This design was run with modified .lib files in place of the original ASAP7 PDK's. Gate delays, capacitances and power were changed (see the excerpt below), so these are not the results of the original ASAP7. The PDK's .lef, .gds and wire RC files are unchanged.

## src/rtl/imem_dmem_arbiter.sv

```systemverilog
// Arbitrates the single RAM port between I$ fetch misses and D$ loads/stores.
// Define ARB_STARVE_GUARD_EN to bound how long D$ traffic can starve an I$ request.
module imem_dmem_arbiter #(
  parameter int unsigned STARVE_LIMIT = 4,
  parameter int unsigned LOG_STARVE   = 3
) (
  input  logic        CLK,
  input  logic        nRST,
  input  logic        i_req,
  input  logic [31:0] i_addr,
  output logic        i_done,
  output logic [31:0] i_load,
  input  logic        d_REN,
  input  logic        d_WEN,
  input  logic [31:0] d_addr,
  input  logic [31:0] d_store,
  output logic        d_done,
  output logic [31:0] d_load,
  output logic        ram_REN,
  output logic        ram_WEN,
  output logic [31:0] ram_addr,
  output logic [31:0] ram_store,
  input  logic        ram_ready,
  input  logic [31:0] ram_load,
  output logic        arb_error
);

  localparam logic [1:0] IDLE    = 2'd0;
  localparam logic [1:0] SERVE_I = 2'd1;
  localparam logic [1:0] SERVE_D = 2'd2;

  if (2 ** LOG_STARVE <= STARVE_LIMIT) begin : g_bad_params
    $error("LOG_STARVE too narrow to hold STARVE_LIMIT");
  end

  logic [1:0] state_q, state_d;
  logic       arb_error_q;
  logic       d_req;
  logic       i_first;

  assign d_req = d_REN | d_WEN;

`ifdef ARB_STARVE_GUARD_EN
  logic [LOG_STARVE-1:0] cnt_q, cnt_d;

  assign i_first = i_req && (cnt_q >= LOG_STARVE'(STARVE_LIMIT));

  // Count only D$ grants that actually made a waiting I$ request wait.
  always_comb begin
    cnt_d = cnt_q;
    if (state_q == IDLE && state_d == SERVE_I)
      cnt_d = '0;
    else if (state_q == IDLE && state_d == SERVE_D && i_req &&
             cnt_q < LOG_STARVE'(STARVE_LIMIT))
      cnt_d = cnt_q + LOG_STARVE'(1);
  end

  always_ff @(posedge CLK) begin
    if (!nRST) cnt_q <= '0;
    else       cnt_q <= cnt_d;
  end
`else
  assign i_first = 1'b0;
`endif

  always_comb begin
    state_d = state_q;
    case (state_q)
      IDLE: begin
        if (i_first)    state_d = SERVE_I;
        else if (d_req) state_d = SERVE_D;
        else if (i_req) state_d = SERVE_I;
      end
      SERVE_I: if (!i_req || ram_ready) state_d = IDLE;
      SERVE_D: if (!d_req || ram_ready) state_d = IDLE;
      default: state_d = IDLE;
    endcase
  end

  // Outputs are gated by nRST so a mid-access reset silences the port immediately.
  always_comb begin
    i_done    = 1'b0;
    i_load    = '0;
    d_done    = 1'b0;
    d_load    = '0;
    ram_REN   = 1'b0;
    ram_WEN   = 1'b0;
    ram_addr  = '0;
    ram_store = '0;
    if (nRST) begin
      case (state_q)
        SERVE_I: begin
          ram_REN  = i_req;
          ram_addr = i_addr;
          i_done   = i_req & ram_ready;
          if (i_done) i_load = ram_load;
        end
        SERVE_D: begin
          ram_REN   = d_REN & ~d_WEN;
          ram_WEN   = d_WEN;
          ram_addr  = d_addr;
          ram_store = d_store;
          d_done    = d_req & ram_ready;
          if (d_done && !d_WEN) d_load = ram_load;
        end
        default: ;
      endcase
    end
  end

  assign arb_error = arb_error_q & nRST;

  always_ff @(posedge CLK) begin
    if (!nRST) begin
      state_q     <= IDLE;
      arb_error_q <= 1'b0;
    end else begin
      state_q     <= state_d;
      arb_error_q <= arb_error_q | (d_REN & d_WEN);
    end
  end

endmodule

```

## config.mk

```make
export PLATFORM = asap7
export DESIGN_NAME = imem_dmem_arbiter
export DESIGN_NICKNAME = d
export VERILOG_FILES = /design/src/rtl/imem_dmem_arbiter.sv
export SDC_FILE = /design/constraint.sdc
export NUM_CORES = 1
export LEC_CHECK = 0
export BC_NLDM_LIB_FILES = /design/modified/asap7sc7p5t_AO_RVT_FF_nldm_211120.lib /design/modified/asap7sc7p5t_INVBUF_RVT_FF_nldm_220122.lib /design/modified/asap7sc7p5t_OA_RVT_FF_nldm_211120.lib /design/modified/asap7sc7p5t_SIMPLE_RVT_FF_nldm_211120.lib /design/modified/asap7sc7p5t_SEQ_RVT_FF_nldm_220123.lib
export BUFFER_PORTS_ARGS = -buffer_cell BUFx2_ASAP7_75t_R
export CAP_MARGIN = 20
export CORE_ASPECT_RATIO = 1.25
export CORE_UTILIZATION = 29
export CORNER = BC
export DETAILED_ROUTE_END_ITERATION = 8
export GPL_ROUTABILITY_DRIVEN = 0
export PLACE_DENSITY = 0.82
export SYNTH_ARGS = -nofsm -noshare
export SYNTH_HDL_FRONTEND = slang
export SYNTH_SLANG_ARGS = --single-unit
```

## constraint.sdc

```tcl
# times in ps, capacitances in fF
create_clock -name CLK -period 170 [get_ports CLK]
set_clock_uncertainty 10 [all_clocks]
set_input_delay 8.5 -clock CLK [delete_from_list [all_inputs] [get_ports CLK]]
set_output_delay 8.5 -clock CLK [all_outputs]
set_load 0.5 [all_outputs]
```

## asap7_excerpts/config.mk

```make
# Excerpt of asap7/config.mk
# The design's config.mk overrides what is set with ?=.
export DONT_USE_CELLS          = *x1p*_ASAP7* *xp*_ASAP7*
export DONT_USE_CELLS          += SDF* ICG*
export PLACE_DENSITY ?= 0.60
export MIN_ROUTING_LAYER       ?= M2
export MIN_CLK_ROUTING_LAYER   ?= M4
export MAX_ROUTING_LAYER       ?= M7
```

## asap7_excerpts/tech.lef

```lef
# Excerpt of asap7/lef/asap7_tech_1x_201209.lef
LAYER M1
  TYPE ROUTING ;
  DIRECTION VERTICAL ;
  PITCH 0.036 ;
  WIDTH 0.018 ;
END M1
LAYER M2
  TYPE ROUTING ;
  DIRECTION HORIZONTAL ;
  WIDTH 0.018 ;
  PITCH 0.045 0.036 ;
END M2
LAYER M3
  TYPE ROUTING ;
  DIRECTION VERTICAL ;
  PITCH 0.036 ;
  WIDTH 0.018 ;
END M3
LAYER M4
  TYPE ROUTING ;
  DIRECTION HORIZONTAL ;
  PITCH 0.048 ;
  WIDTH 0.024 ;
END M4
LAYER M5
  TYPE ROUTING ;
  DIRECTION VERTICAL ;
  PITCH 0.048 ;
  WIDTH 0.024 ;
END M5
LAYER M6
  TYPE ROUTING ;
  DIRECTION HORIZONTAL ;
  PITCH 0.064 ;
  WIDTH 0.032 ;
END M6
LAYER M7
  TYPE ROUTING ;
  DIRECTION VERTICAL ;
  PITCH 0.064 ;
  WIDTH 0.032 ;
  TYPE ROUTING ;
  DIRECTION VERTICAL ;
END M7
# Excerpt of asap7/lef/asap7sc7p5t_28_R_1x_220121a.lef
SITE asap7sc7p5t
  CLASS CORE ;
  SIZE 0.054 BY 0.270 ;
END asap7sc7p5t
```

## asap7_excerpts/setRC.tcl

```tcl
# Excerpt of asap7/setRC.tcl
# Resistance in kohm and capacitance in fF, per um of wire. Final timing uses extracted values instead.
set_layer_rc -layer M2 -resistance 4.62311E-02 -capacitance 1.84542E-01
set_layer_rc -layer M3 -resistance 3.63251E-02 -capacitance 1.53955E-01
set_layer_rc -layer M4 -resistance 2.03083E-02 -capacitance 1.89434E-01
set_layer_rc -layer M5 -resistance 1.93005E-02 -capacitance 1.71593E-01
set_layer_rc -layer M6 -resistance 1.18619E-02 -capacitance 1.76146E-01
set_layer_rc -layer M7 -resistance 1.25311E-02 -capacitance 1.47030E-01
set_wire_rc -signal -resistance 3.23151E-02 -capacitance 1.73323E-01
set_wire_rc -clock -resistance 5.13971E-02 -capacitance 1.44549E-01
```

## asap7_excerpts/modified/cells.lib

```liberty
/* Modified .lib (not the original ASAP7 values) */
/* An excerpt, not the whole library; the values are the modified ones that the flow read. It holds,
   for a selection of cell families, the type with the most instances after synthesis of run 1. Some
   cells of the worst setup path after layout of run 1 are included. Delay tables are given for some
   arcs of that path, cut to the rows and columns near its slews and loads. Of an arc's conditions,
   only those that set its delay on the path are kept. The other tables are samples, cut to their
   first index points. All files have the units and conditions of the first. Other cells, attributes
   and tables are omitted. */
/* /design/modified/asap7sc7p5t_AO_RVT_FF_nldm_211120.lib (modified) */
library (asap7sc7p5t_AO_RVT_FF_nldm_211120) {
  delay_model : table_lookup;
  capacitive_load_unit (1,ff);
  leakage_power_unit : "1pW";
  time_unit : "1ps";
  voltage_unit : "1V";
  input_threshold_pct_fall : 50;
  input_threshold_pct_rise : 50;
  nom_voltage : 0.77;
  output_threshold_pct_fall : 50;
  output_threshold_pct_rise : 50;
  slew_lower_threshold_pct_fall : 10;
  slew_lower_threshold_pct_rise : 10;
  slew_upper_threshold_pct_fall : 90;
  slew_upper_threshold_pct_rise : 90;
  lu_table_template (delay_template_7x7_x1) {
    variable_1 : input_net_transition;
    variable_2 : total_output_net_capacitance;
  }
  power_lut_template (power_template_7x7_x1) {
    variable_1 : input_transition_time;
    variable_2 : total_output_net_capacitance;
  }
  cell (AO22x2_ASAP7_75t_R) {
    area : 0.1458;
    leakage_power () {
      value : 150.415;
    }
    pin (Y) {
      direction : output;
      function : "(A1 * A2) + (B1 * B2)";
      timing () {
        related_pin : "B1";
        timing_sense : positive_unate;
        timing_type : combinational;
        when : "(!A1 * A2 * B2)";
        cell_fall (delay_template_7x7_x1) {
          index_1 ("10, 20, 40");
          index_2 ("1.44, 2.88");
          values ( \
            "21.0655, 23.6904", \
            "24.3879, 26.9955", \
            "30.1062, 32.7781" \
          );
        }
      }
      internal_power () {
        related_pin : "B2";
        when : "(!A1 * !A2 * B1)";
        rise_power (power_template_7x7_x1) {
          index_1 ("5, 10");
          index_2 ("1.44, 2.88");
          values ( \
            "0.355021, 0.370322", \
            "0.34379, 0.358194" \
          );
        }
      }
    }
    pin (A1) {
      direction : input;
      capacitance : 0.555523;
      rise_capacitance : 0.555523;
      fall_capacitance : 0.555177;
    }
    pin (A2) {
      direction : input;
      capacitance : 0.60377;
      rise_capacitance : 0.596556;
      fall_capacitance : 0.60377;
    }
    pin (B1) {
      direction : input;
      capacitance : 0.5911;
      rise_capacitance : 0.5911;
      fall_capacitance : 0.583782;
    }
    pin (B2) {
      direction : input;
      capacitance : 0.629303;
      rise_capacitance : 0.629303;
      fall_capacitance : 0.629268;
    }
  }
}
/* /design/modified/asap7sc7p5t_INVBUF_RVT_FF_nldm_220122.lib (modified) */
library (asap7sc7p5t_INVBUF_RVT_FF_nldm_211120) {
  lu_table_template (delay_template_7x7_x1) {
    variable_1 : input_net_transition;
    variable_2 : total_output_net_capacitance;
  }
  power_lut_template (power_template_7x7_x1) {
    variable_1 : input_transition_time;
    variable_2 : total_output_net_capacitance;
  }
  cell (BUFx2_ASAP7_75t_R) {
    area : 0.0729;
    pin (Y) {
      direction : output;
      function : "A";
      timing () {
        related_pin : "A";
        timing_sense : positive_unate;
        timing_type : combinational;
        cell_fall (delay_template_7x7_x1) {
          index_1 ("5, 10");
          index_2 ("1.44, 2.88");
          values ( \
            "8.84077, 10.2996", \
            "9.92178, 11.3818" \
          );
        }
      }
    }
    pin (A) {
      direction : input;
      capacitance : 0.784777;
      rise_capacitance : 0.784777;
      fall_capacitance : 0.78432;
    }
  }
  cell (BUFx3_ASAP7_75t_R) {
    area : 0.08748;
    pin (Y) {
      direction : output;
      function : "A";
      timing () {
        related_pin : "A";
        timing_sense : positive_unate;
        timing_type : combinational;
        cell_fall (delay_template_7x7_x1) {
          index_1 ("5, 10, 20, 40");
          index_2 ("2.88, 5.76, 11.52, 23.04");
          values ( \
            "9.09856, 10.8914, 14.0579, 20.0482", \
            "10.1645, 11.9529, 15.1206, 21.1199", \
            "12.1977, 13.9894, 17.1655, 23.1601", \
            "15.3077, 17.1789, 20.4176, 26.4405" \
          );
        }
      }
    }
    pin (A) {
      direction : input;
      capacitance : 0.943178;
      rise_capacitance : 0.942978;
      fall_capacitance : 0.943178;
    }
  }
  cell (BUFx6f_ASAP7_75t_R) {
    area : 0.1458;
    leakage_power () {
      value : 232.228;
    }
    pin (Y) {
      direction : output;
      function : "A";
      internal_power () {
        related_pin : "A";
        rise_power (power_template_7x7_x1) {
          index_1 ("5, 10");
          index_2 ("2.88, 5.76, 11.52");
          values ( \
            "0.877828, 0.913696, 0.956034", \
            "0.85637, 0.890191, 0.92039" \
          );
        }
      }
    }
    pin (A) {
      direction : input;
      capacitance : 1.8131;
      rise_capacitance : 1.8131;
      fall_capacitance : 1.80828;
    }
  }
  cell (INVx1_ASAP7_75t_R) {
    area : 0.04374;
    leakage_power () {
      value : 21.2005;
    }
    pin (Y) {
      direction : output;
      function : "!A";
      timing () {
        related_pin : "A";
        timing_sense : negative_unate;
        timing_type : combinational;
        cell_rise (delay_template_7x7_x1) {
          index_1 ("5, 10, 20");
          index_2 ("0.72, 1.44");
          values ( \
            "3.50068, 4.83177", \
            "4.49689, 5.96524", \
            "5.90671, 7.85713" \
          );
        }
      }
    }
    pin (A) {
      direction : input;
      capacitance : 0.991388;
      rise_capacitance : 0.991333;
      fall_capacitance : 0.991388;
    }
  }
}
/* /design/modified/asap7sc7p5t_OA_RVT_FF_nldm_211120.lib (modified) */
library (asap7sc7p5t_OA_RVT_FF_nldm_211120) {
  lu_table_template (delay_template_7x7_x1) {
    variable_1 : input_net_transition;
    variable_2 : total_output_net_capacitance;
  }
  cell (OA21x2_ASAP7_75t_R) {
    area : 0.10206;
    leakage_power () {
      value : 123.129;
    }
    pin (Y) {
      direction : output;
      function : "(A1 * B) + (A2 * B)";
      timing () {
        related_pin : "A1";
        timing_sense : positive_unate;
        timing_type : combinational;
        cell_rise (delay_template_7x7_x1) {
          index_1 ("5, 10, 20");
          index_2 ("1.44, 2.88, 5.76");
          values ( \
            "14.2021, 16.5, 20.436", \
            "15.5291, 17.8276, 21.7606", \
            "18.0734, 20.3482, 24.2732" \
          );
        }
      }
    }
    pin (A1) {
      direction : input;
      capacitance : 0.766763;
      rise_capacitance : 0.756549;
      fall_capacitance : 0.766763;
    }
    pin (A2) {
      direction : input;
      capacitance : 0.804128;
      rise_capacitance : 0.804128;
      fall_capacitance : 0.804042;
    }
    pin (B) {
      direction : input;
      capacitance : 0.789038;
      rise_capacitance : 0.789038;
      fall_capacitance : 0.780272;
    }
  }
}
/* /design/modified/asap7sc7p5t_SIMPLE_RVT_FF_nldm_211120.lib (modified) */
library (asap7sc7p5t_SIMPLE_RVT_FF_nldm_250407) {
  lu_table_template (delay_template_7x7) {
    variable_1 : input_net_transition;
    variable_2 : total_output_net_capacitance;
  }
  power_lut_template (power_template_7x7) {
    variable_1 : input_transition_time;
    variable_2 : total_output_net_capacitance;
  }
  cell (AND2x2_ASAP7_75t_R) {
    area : 0.08748;
    cell_leakage_power : 77.6811;
    leakage_power () {
      value : 77.6811;
    }
    pin (Y) {
      direction : output;
      function : "(A * B)";
      internal_power () {
        related_pin : "B";
        rise_power (power_template_7x7) {
          index_1 ("5, 10, 20");
          index_2 ("1.44, 2.88, 5.76");
          values ( \
            "0.77959, 0.805623, 0.830681", \
            "0.767802, 0.790557, 0.81815", \
            "0.752967, 0.767042, 0.796597" \
          );
        }
      }
    }
    pin (A) {
      direction : input;
      capacitance : 0.695598;
      rise_capacitance : 0.695598;
      fall_capacitance : 0.68171;
    }
    pin (B) {
      direction : input;
      capacitance : 0.709724;
      rise_capacitance : 0.708651;
      fall_capacitance : 0.709724;
    }
  }
  cell (AND3x1_ASAP7_75t_R) {
    area : 0.08748;
    pin (Y) {
      direction : output;
      function : "(A * B * C)";
      timing () {
        related_pin : "B";
        timing_sense : positive_unate;
        timing_type : combinational;
        cell_fall (delay_template_7x7) {
          index_1 ("5, 10, 20");
          index_2 ("0.72, 1.44");
          values ( \
            "7.70023, 9.06578", \
            "8.87124, 10.24", \
            "10.7665, 12.1693" \
          );
        }
      }
    }
    pin (A) {
      direction : input;
      capacitance : 0.803586;
      rise_capacitance : 0.802479;
      fall_capacitance : 0.803586;
    }
    pin (B) {
      direction : input;
      capacitance : 0.75331;
      rise_capacitance : 0.75331;
      fall_capacitance : 0.739569;
    }
    pin (C) {
      direction : input;
      capacitance : 0.793863;
      rise_capacitance : 0.793863;
      fall_capacitance : 0.779178;
    }
  }
  cell (NAND2x1_ASAP7_75t_R) {
    area : 0.08748;
    cell_leakage_power : 59.8787;
    leakage_power () {
      value : 59.8787;
    }
    pin (Y) {
      direction : output;
      function : "(!A) + (!B)";
      timing () {
        related_pin : "A";
        timing_sense : negative_unate;
        timing_type : combinational;
        cell_rise (delay_template_7x7) {
          index_1 ("5, 10, 20");
          index_2 ("0.72, 1.44");
          values ( \
            "7.75494, 9.7572", \
            "9.39398, 11.4082", \
            "12.2943, 14.6909" \
          );
        }
      }
    }
    pin (A) {
      direction : input;
      capacitance : 1.13293;
      rise_capacitance : 1.13293;
      fall_capacitance : 1.09758;
    }
    pin (B) {
      direction : input;
      capacitance : 1.13458;
      rise_capacitance : 1.13289;
      fall_capacitance : 1.13458;
    }
  }
  cell (OR2x2_ASAP7_75t_R) {
    area : 0.08748;
    cell_leakage_power : 101.459;
    leakage_power () {
      value : 101.459;
    }
    pin (Y) {
      direction : output;
      function : "(A) + (B)";
      timing () {
        related_pin : "A";
        timing_sense : positive_unate;
        timing_type : combinational;
        cell_rise (delay_template_7x7) {
          index_1 ("5, 10, 20");
          index_2 ("1.44, 2.88, 5.76");
          values ( \
            "13.8552, 16.1398, 20.1674", \
            "15.3691, 17.6478, 21.6828", \
            "18.2223, 20.5009, 24.5253" \
          );
        }
      }
    }
    pin (A) {
      direction : input;
      capacitance : 0.740614;
      rise_capacitance : 0.724349;
      fall_capacitance : 0.740614;
    }
    pin (B) {
      direction : input;
      capacitance : 0.737934;
      rise_capacitance : 0.737934;
      fall_capacitance : 0.737198;
    }
  }
}
/* /design/modified/asap7sc7p5t_SEQ_RVT_FF_nldm_220123.lib (modified) */
library (asap7sc7p5t_SEQ_RVT_FF_nldm_220123) {
  lu_table_template (delay_template_7x7) {
    variable_1 : input_net_transition;
    variable_2 : total_output_net_capacitance;
  }
  cell (DFFHQNx1_ASAP7_75t_R) {
    area : 0.2916;
    leakage_power () {
      value : 97.9537;
    }
    pin (QN) {
      direction : output;
      function : "IQN";
    }
    pin (CLK) {
      direction : input;
      capacitance : 0.673393;
      rise_capacitance : 0.667509;
      fall_capacitance : 0.673393;
    }
    pin (D) {
      direction : input;
      capacitance : 0.801542;
      rise_capacitance : 0.801542;
      fall_capacitance : 0.79884;
    }
    ff (IQN,IQNN) {
      clocked_on : "CLK";
      next_state : "!D";
    }
  }
  cell (DFFHQNx2_ASAP7_75t_R) {
    area : 0.30618;
    pin (QN) {
      direction : output;
      function : "IQN";
      timing () {
        related_pin : "CLK";
        timing_sense : non_unate;
        timing_type : rising_edge;
        cell_fall (delay_template_7x7) {
          index_1 ("5, 10, 20");
          index_2 ("2.88, 5.76");
          values ( \
            "44.8743, 51.5267", \
            "46.448, 53.1024", \
            "49.2362, 55.8899" \
          );
        }
      }
    }
    pin (CLK) {
      direction : input;
      capacitance : 0.673327;
      rise_capacitance : 0.667465;
      fall_capacitance : 0.673327;
    }
    pin (D) {
      direction : input;
      capacitance : 0.801803;
      rise_capacitance : 0.801803;
      fall_capacitance : 0.799067;
    }
    ff (IQN,IQNN) {
      clocked_on : "CLK";
      next_state : "!D";
    }
  }
}
```

(results with the modified .lib)
---- The excerpt's cells in the synthesized netlist of run 1 ----
cells by type
  cell type        count  total area (µm²)
  AND2x2           87     7.611
  AO22x2           32     4.666
  BUFx6f           9      1.312
  BUFx2            4      0.292
  DFFHQNx1         3      0.875
  AND3x1           3      0.262
  BUFx3            3      0.262
  NAND2x1          3      0.262
  INVx1            2      0.087
  OA21x2           1      0.102
  OR2x2            1      0.087
  other types (8)  22     2.974
  total            170    18.794

---- Slew, load and delay along the final worst setup path of run 1 ----
Extracted parasitics: loads include the wires, and delays are computed at the effective capacitance, not at the whole load.
start of the path
  kind .................................... flip-flop to output port
  clock arrival at the launching flip-flop .. 17.6 ps
arc by arc
  cell type  timing arc  edge in and out  input wire delay (ps)  slew at the input (ps)  fanout  load capacitance (fF)  arc delay (ps)  output arrival (ps)
  DFFHQNx2   CLK -> QN   rise -> fall     0.0                    5.6                     2       4.02                   47.5            65.1
  BUFx3      A -> Y      fall -> fall     0.3                    25.3                    4       3.31                   13.2            78.6
  AND3x1     B -> Y      fall -> fall     0.3                    6.5                     1       1.13                   8.8             87.7
  BUFx3      A -> Y      fall -> fall     0.1                    5.9                     32      22.59                  17.0            104.8
  AO22x2     B1 -> Y     fall -> fall     5.9                    34.6                    1       0.95                   27.6            138.3
  BUFx2      A -> Y      fall -> fall     0.1                    7.9                     1       0.88                   8.9             147.2
at the end point
  arrival time ............................ 147.4 ps
  data required time ...................... 151.5 ps
  slack ................................... 4.1 ps

(results with the modified .lib)
==> results of run 1 <==
==> worst register-to-register path, delay by kind of cell (launching register included) <==
kind / cells / stage delay [ps]
buffers and inverters: 2 / 25
flip-flops: 1 / 48
AND/OR/NAND/NOR: 2 / 32
==> sequential cells by signal, summed over array words and instances, names as in the netlist <==
register     cells
arb_error_q      1
state_q          2
==> layer usage <==
layer,wire [um],vias to the layer above,track usage
M1,-,1106,-
M2,284,1250,0.190
M3,395,320,0.209
M4,194,104,0.0947
M5,85,2,0.0610
M6,0,0,0
M7,0,-,0
==> cell usage after synthesis, drive strengths merged <==
cell / instances / area share
AND3: 3 / 0.014
OA21: 1 / 0.0054
AND5: 2 / 0.022
AND4: 4 / 0.024
AO22: 32 / 0.25
OR2: 1 / 0.0047
AND2: 100 / 0.51
INV: 4 / 0.012
DFFHQN: 3 / 0.047
NAND2: 3 / 0.014
BUF: 16 / 0.099
AO21: 1 / 0.0047
==> power by group <==
group,switching (mW),total (mW),internal (mW)
sequential,0.00177,0.0381,0.0363
combinational,0.0651,0.218,0.153
clock,0.0199,0.0618,0.0419
total,0.0867,0.318,0.231
==> path summary, 6_finish.rpt <==
path         cells after the start           end        start  slack [ps]
max                              5  ram_addr[16]   state_q[1]           4
min                              3   arb_error_q         nRST           2
max reg2reg                      4    state_q[0]   state_q[0]          45
min reg2reg                      3   arb_error_q  arb_error_q          42
==> per-stage QoR <==
step	setup WS, ps	area [um2]	power (mW)
finish	4.13	39.9	0.318
global route	1.54	39.9	0.328
CTS	0.145	39.7	0.317
detailed placement	12.7	39.0	0.250
global placement	13.8	39.0	0.248
floorplan	33.6	18.8	0.115
==> logic make-up after synthesis <==
kind of cell           after synthesis
flip-flops                           3
buffers and inverters               20
AO/OA/AOI/OAI                       34
AND/OR/NAND/NOR                    113
==> what timing repair did <==
item / in CTS / in global routing
gates resized for setup: 1 / 3
hold buffers: 5 / 0
endpoints found under the setup margin: 21 / 16
hold endpoints to repair: 3 / 0
cloned: 0 / 0
setup buffers: 1 / 0
pin swaps: 0 / 13
==> cell type report <==
type / instances / share of cell area
Inverter: 4 / 0.00548
Timing Repair Buffer: 279 / 0.517
Multi-Input combinational cell: 147 / 0.400
Clock buffer: 4 / 0.00731
Tap cell: 66 / 0.0482
Sequential cell: 3 / 0.0223
==> impl_metrics.toml, run 1 <==
[outcome]
status = "finished clean"

[setup_path]
path_buf_inv = 3
critPathTopFamily = "flip-flops"
crit_path_end_kind = "output port"
crit_arrival_ps = 147
critPathKind = "flop to output port"
crit_path_top_delay_cell = "DFFHQNx2"
required_ps = 152
critical_path.most_common_cell = "BUFx3"
path_cells = "BUFx3, AND3x1, BUFx3, AO22x2, BUFx2"
max_stage_delay_ps = 48
cp_max_fo = 32
critPathLaunchType = "flop"

[clock_network]
ctsHtreeMaxLevel = 1
cts.sinks = 3
cts_buffer_depth = 2
cts.reportedPaths.clkPinSlew_ps = 6
cts_tree = "done"
cts_made_buffers = 3
clock_tree.root_cell = "BUFx2"
clk_latency_ps = 18

[floorplanning]
num_rows = 33
io_pins = 267
fp.dieW_um = 9.20
dieHeight_um = 11
initial_core_util = 0.296
die_area_um2 = 101
fp.coreArea_um2 = 63.5

[sta]
setup-tns-final_ps = 0
slew_viol_final = 0
rsz0062_at_grt = "no"
worst_pin_slew_ps = 39.6
min_period_ps = 166
fmax_mhz = 6030
hold_violations = 0
slew_headroom = 0.876
setup_violations = 0
fin_hold_ws_ps = 2.41
post-route-period-util = 0.976

[detailed_routing]
drt-pass1-iter-count = 3
drt-initial-drc-count = 45
viasPerCell = 5.53
drc_errors = 0
wl_um = 959
routedWlPerCell_um = 1.91
ant_nets = 0
num_vias = 2782

[logic_synthesis]
synth_comb_area_leader = "simple AND/OR/NAND/NOR gates"
syn_area_per_cell_um2 = 0.111
synth_nets = 304
synth-simple-area-share = 0.584
yosysWarnings = 1
ys_ff_latch = 3
synth_compound_area_frac = 0.258
syn_area_um2 = 18.8
syn_inst = 170
ys_seq_area_frac = 0.0465
yosysUniqueCellTypes = 19
synth_adder_area_share = 0
synth_xor_area_frac = 0

[global_routing]
grt_pass1_wl_um = 1440
grt_max_degree = 47
grt_pass1_vias = 2905
gr-total-overflow = 0
grt_usage = 0.112

[power]
p_per_area_mw_per_mm2 = 7970
leakagePower_nw = 27.3
peakVddDrop_mv = 1.91

[cells_and_area]
finish.net_count = 572
drive_above_1_share = 0.973
multi_input_area_um2 = 16.0
layout.area.seq_um2 = 0.889
final_cells = 503
n_antenna_cell = 0
layout_common_cells = "BUFx2 (275), AND2x2 (87), AO22x2 (32)"
nFillCells = 370
fin_util = 0.628
final_common_cell = "BUFx2"
area_growth_pct = 112

[run]
cap_violations = 0

[place]
dp.cells = 493
io_buffers = 266
hpwl_um = 878

[min_path]
hold_path.class = "input pin to flop"
(Power assumes the default switching activity.)
==> inputs of run 2 (changes only) <==
- BUFFER_PORTS_ARGS: -buffer_cell BUFx2_ASAP7_75t_R -> not set
- CORE_UTILIZATION: 29 -> 35
- DONT_BUFFER_PORTS: not set -> 1
- PLACE_DENSITY: 0.82 -> 0.5
- TNS_END_PERCENT: not set -> 10
(results with the modified .lib)
==> run 2 against run 1 <==
Compared with the run above: clock power decreased by 3.9%; critical path type unchanged; first-iteration DRC count shrank 84%; global-route usage is 2.4 points lower; routed wire length is 24% lower; design area fell by 48%; non-clock buffer count shrank 261; sequential power about the same; core utilization fell by 23 points; count of clock-buffer cells in the layout unchanged.
==> impl_metrics.toml, run 2 (synthesized netlist as in run 1, its figures left out) <==
[power]
pwr-share-seq = 0.204
comb_power_share = 0.479
power.switching_uw = 50.2
p_int_uw = 137
peakVddDrop_mv = 1.94
p_per_area_mw_per_mm2 = 9060
finalPower_uw = 187
switching_share = 0.268
p_clk_frac = 0.317
leakagePower_nw = 14.6

[clock_network]
clk_latency_ps = 17
cts.reportedPaths.clkPinSlew_ps = 5
cts_tree = "done"
cts_made_buffers = 3
cts.sinks = 3
clock_tree.root_cell = "BUFx2"
ctsHtreeMaxLevel = 1
cts_buffer_depth = 2

[global_routing]
grt_max_degree = 66
gr-total-overflow = 0
grt_pass1_vias = 1829
grt_pass1_wl_um = 966
grt_usage = 0.0874

[detailed_routing]
drt-pass1-iter-count = 2
routedWlPerCell_um = 3.08
drt-initial-drc-count = 7
num_vias = 1802
drc_errors = 0
ant_nets = 0
wl_m3_um = 238
wl_m2_um = 200
wl_um = 726
wl_m4_um = 182
viasPerCell = 7.64

[floorplanning]
fp.dieW_um = 8.55
num_rows = 30
die_area_um2 = 87.2
fp.coreArea_um2 = 52.5
dieHeight_um = 10.2
initial_core_util = 0.358
io_pins = 267

[sta]
min_period_ps = 170
slew_viol_final = 0
fmax_mhz = 5890
setup_violations = 0
setup-tns-final_ps = 0
post-route-period-util = 0.999
rsz0062_at_grt = "yes"
slew_headroom = 0.773
hold_violations = 0
worst_pin_slew_ps = 72.8

[min_path]
hold_path.class = "input pin to flop"
hp-start = "d_WEN"

[setup_path]
cp_max_fo = 32
r2r_start = "state_q[1]"
critPathLaunchType = "flop"
crit_arrival_ps = 151
crit_path_start = "state_q[1]"
critPathTopFamily = "simple AND/OR/NAND/NOR gates"
crit_path_end_kind = "output port"
max_stage_delay_ps = 51
path_buf_inv = 2
critPathKind = "flop to output port"
required_ps = 152
path_cells = "INVx3, BUFx6f, AND5x2, AND2x2"
crit_path_top_delay_cell = "DFFHQNx2"

[outcome]
status = "finished clean"

[cells_and_area]
finish.net_count = 311
final_common_cell = "AND2x2"
n_antenna_cell = 0
drive_above_1_share = 0.926
layout_common_cells = "AND2x2 (87), AO22x2 (32), BUFx2 (14)"
regMostFlops = "state_q"
area_growth_pct = 9.85
largest_reg_flops = 2
largestRegisters = "state_q: 2 flops, arb_error_q: 1 flops"
nFillCells = 257

[run]
cap_violations = 0

[place]
hpwl_um = 633
io_buffers = 0
## run 2: cell types whose count changed in the layout (fill, tap and decap cells not counted)
| cell | previous run | this run |
|---|---|---|
| AND3x4 | 1 | 0 |
| BUFx2 | 275 | 14 |
| AND3x1 | 2 | 3 |
| BUFx3 | 6 | 5 |
| BUFx10 | 1 | 0 |
| BUFx4f | 0 | 1 |
| BUFx12 | 0 | 1 |
## run 2: layout make-up
type / count / area (um2) / area share
multi-input combinational: 147 / 15.8 / 0.767
tap: 60 / 1.75 / 0.0847
timing repair buffer: 18 / 1.66 / 0.0805
sequential: 3 / 0.889 / 0.0431
clock buffer: 4 / 0.292 / 0.0141
inverter: 4 / 0.219 / 0.0106
## run 2: final timing paths
check	to	slack (ps)	cells after the start
worst max register to register	state_q[1]	45	6
worst max-delay path	d_load[21]	0.2	4
worst min register to register	state_q[1]	43	3
worst min-delay path	arb_error_q	1	3
## run 2: worst min-delay path: cells and delay by family
family | cells | cell delay (ps)
AOI/OAI and AO/OA | 1 | 12
and+or+nand+nor | 1 | 9
buffers and inverters | 1 | 8
## run 2: power by group through the flow
stage          sequential [mW]  combinational, mW  clock (mW)
6_report                0.0382             0.0896      0.0594
3_5_place_dp            0.0385             0.0734           0
3_3_place_gp            0.0384             0.0729           0
4_1_cts                 0.0383             0.0810      0.0605
2_1_floorplan           0.0390             0.0759           0
5_1_grt                 0.0383             0.0923      0.0624
## run 2: metal layers
metal	up-vias	global-route usage	part of all wire
M3	330	0.131	0.33
M1	584	-	-
M5	2	0.0621	0.14
M7	-	0	0
M6	0	0	0
M4	121	0.110	0.25
M2	765	0.139	0.28
## run 2: through the flow
stage               utilization  setup WS (ps)  instances  hold WS, ps  cell area, um2
detailed placement        0.364           14.6        218        -2.57            19.1
floorplan                     -           33.6        170        -3.57            18.8
global route              0.393          -3.15        236        0.542            20.6
finish                    0.393          0.208        236         1.06            20.6
CTS                       0.383         0.0832        232        0.321            20.1
global placement          0.364           18.1        218        -2.82            19.1
## run 2: what timing repair did
item,4_1_cts,5_1_grt
hold buffers,10,0
setup endpoints to repair,13,40
setup buffers,0,3
gates cloned,0,1
pin swaps,7,21
endpoints found under the hold margin,3,0
gates resized for setup,1,5
==> inputs of run 3 (changes only) <==
- CORE_UTILIZATION: 35 -> 25
- PLACE_DENSITY: 0.5 -> 0.4
(results with the modified .lib)
==> run 3 against run 2 <==
Compared with the run above: die area up 31%; hold slack worse by 0.57 ps; sequential power down 2%; via count down 4.6%; fmax up 4.2%; design area up 2.0%; critical path depth up 1; final cell count up 4.7%; routed wire length down 0.55%; critical path type unchanged.
==> impl_metrics.toml, run 3 (synthesized netlist as in run 1, its figures left out) <==
[clock_network]
clock_tree.root_cell = "BUFx2"
cts_tree = "done"
cts_buffer_depth = 2
ctsHtreeMaxLevel = 1
cts.sinks = 3
post-cts-setup-buffers = 0
clk_latency_ps = 18
cts.reportedPaths.clkPinSlew_ps = 6
cts_made_buffers = 3

[detailed_routing]
viasPerCell = 6.96
wl_um = 722
drt-initial-drc-count = 26
drt-pass1-iter-count = 3
ant_nets = 0
num_vias = 1719
drc_errors = 0
wl_m4_um = 160
routedWlPerCell_um = 2.92
wl_m2_um = 188
wl_m3_um = 268

[power]
p_per_area_mw_per_mm2 = 8800
finalPower_uw = 185
leakagePower_nw = 14.9
peakVddDrop_mv = 1.78

[setup_path]
crit_path_end_kind = "output port"
critPathLaunchType = "flop"
max_stage_delay_ps = 46
crit_arrival_ps = 145
critPathKind = "flop to output port"
path_cells = "INVx3, AND3x1, BUFx6f, BUFx6f, AND2x2"
critical_path.most_common_cell = "BUFx6f"
path_buf_inv = 3
crit_path_top_delay_cell = "DFFHQNx1"
cp_max_fo = 36
required_ps = 152
critPathTopFamily = "flip-flops"

[sta]
rsz0062_at_grt = "no"
setup_violations = 0
worst_pin_slew_ps = 34.8
post-route-period-util = 0.959
fmax_mhz = 6130
slew_viol_final = 0
slew_headroom = 0.891
fin_ws_ps = 6.99
hold_violations = 0
min_period_ps = 163
fin_hold_ws_ps = 0.485
setup-tns-final_ps = 0

[cells_and_area]
n_antenna_cell = 0
final_common_cell = "AND2x2"
stdcell_area_um2 = 21.1
drive_above_1_share = 0.921
largest_reg_flops = 2
layout_common_cells = "AND2x2 (87), AO22x2 (32), BUFx2 (15)"
area_growth_pct = 12.0
finish.net_count = 312
regMostFlops = "state_q"
largestRegisters = "state_q: 2 flops, arb_error_q: 1 flops"

[place]
io_buffers = 0
dpl-instance-area_um2 = 20.0
dp_slack_ps = 30.8
hpwl_um = 654

[floorplanning]
num_rows = 35
fp.dieW_um = 9.75
initial_core_util = 0.258
fp.coreArea_um2 = 73.0
die_area_um2 = 114
io_pins = 267
dieHeight_um = 11.7

[outcome]
status = "finished clean"

[global_routing]
grt_max_degree = 37
grt_pass1_wl_um = 1040
grt_pass1_vias = 1905
grt_usage = 0.0716
gr-total-overflow = 0

[run]
cap_violations = 0

[min_path]
hold_path.class = "input pin to flop"
[run 3: cell types whose count changed in the layout (fill, tap and decap cells not counted), sizes merged]
cell  previous run  this run
BUF             22        23
[run 3: metrics by stage]
step / cells / util
floorplan: 170 / -
global placement: 232 / 0.274
detailed placement: 232 / 0.274
CTS: 247 / 0.289
global route: 247 / 0.289
finish: 247 / 0.289
[run 3: cell type report]
type	count	area (um2)
inverters	4	0.219
well taps	70	2.04
repair buffers	19	1.79
clock buffers	4	0.292
flip-flops and latches	3	0.875
multi-input cells	147	15.8
fillers	342	51.9
[run 3: final timing paths]
check | end | cells after the start | start | slack [ps]
worst max-delay path | ram_store[12] | 5 | state_q[1] | 7
worst min-delay path | state_q[1] | 4 | ram_ready | 0.5
worst max register to register | state_q[0] | 5 | state_q[0] | 46
worst min register to register | state_q[1] | 3 | state_q[0] | 48
[run 3: timing repair]
action	CTS	global route
hold buffers	11	0
setup endpoints to repair	0	0
resized for setup	0	0
endpoints found under the hold margin	3	0
[run 3: metal layers]
| layer | share of wire | track usage | vias to the layer above |
|---|---|---|---|
| M7 | 0 | 0 | - |
| M6 | 0 | 0 | 0 |
| M5 | 0.14 | 0.0541 | 0 |
| M4 | 0.22 | 0.0763 | 124 |
| M3 | 0.37 | 0.128 | 302 |
| M2 | 0.26 | 0.102 | 707 |
| M1 | - | - | 586 |
[run 3: tightest hold or removal path, cell delays in order]
cell     delay, ps
BUFx2            8
NAND2x1          5
AND4x2           9
BUFx2            8
[run 3: power breakdown]
group	switching [mW]	internal (mW)	leakage, nW	total (mW)
Sequential	0.00159	0.0360	0.314	0.0376
Combinational	0.0300	0.0563	14.5	0.0863
Clock	0.0195	0.0419	0.155	0.0614
Total	0.0511	0.134	14.9	0.185
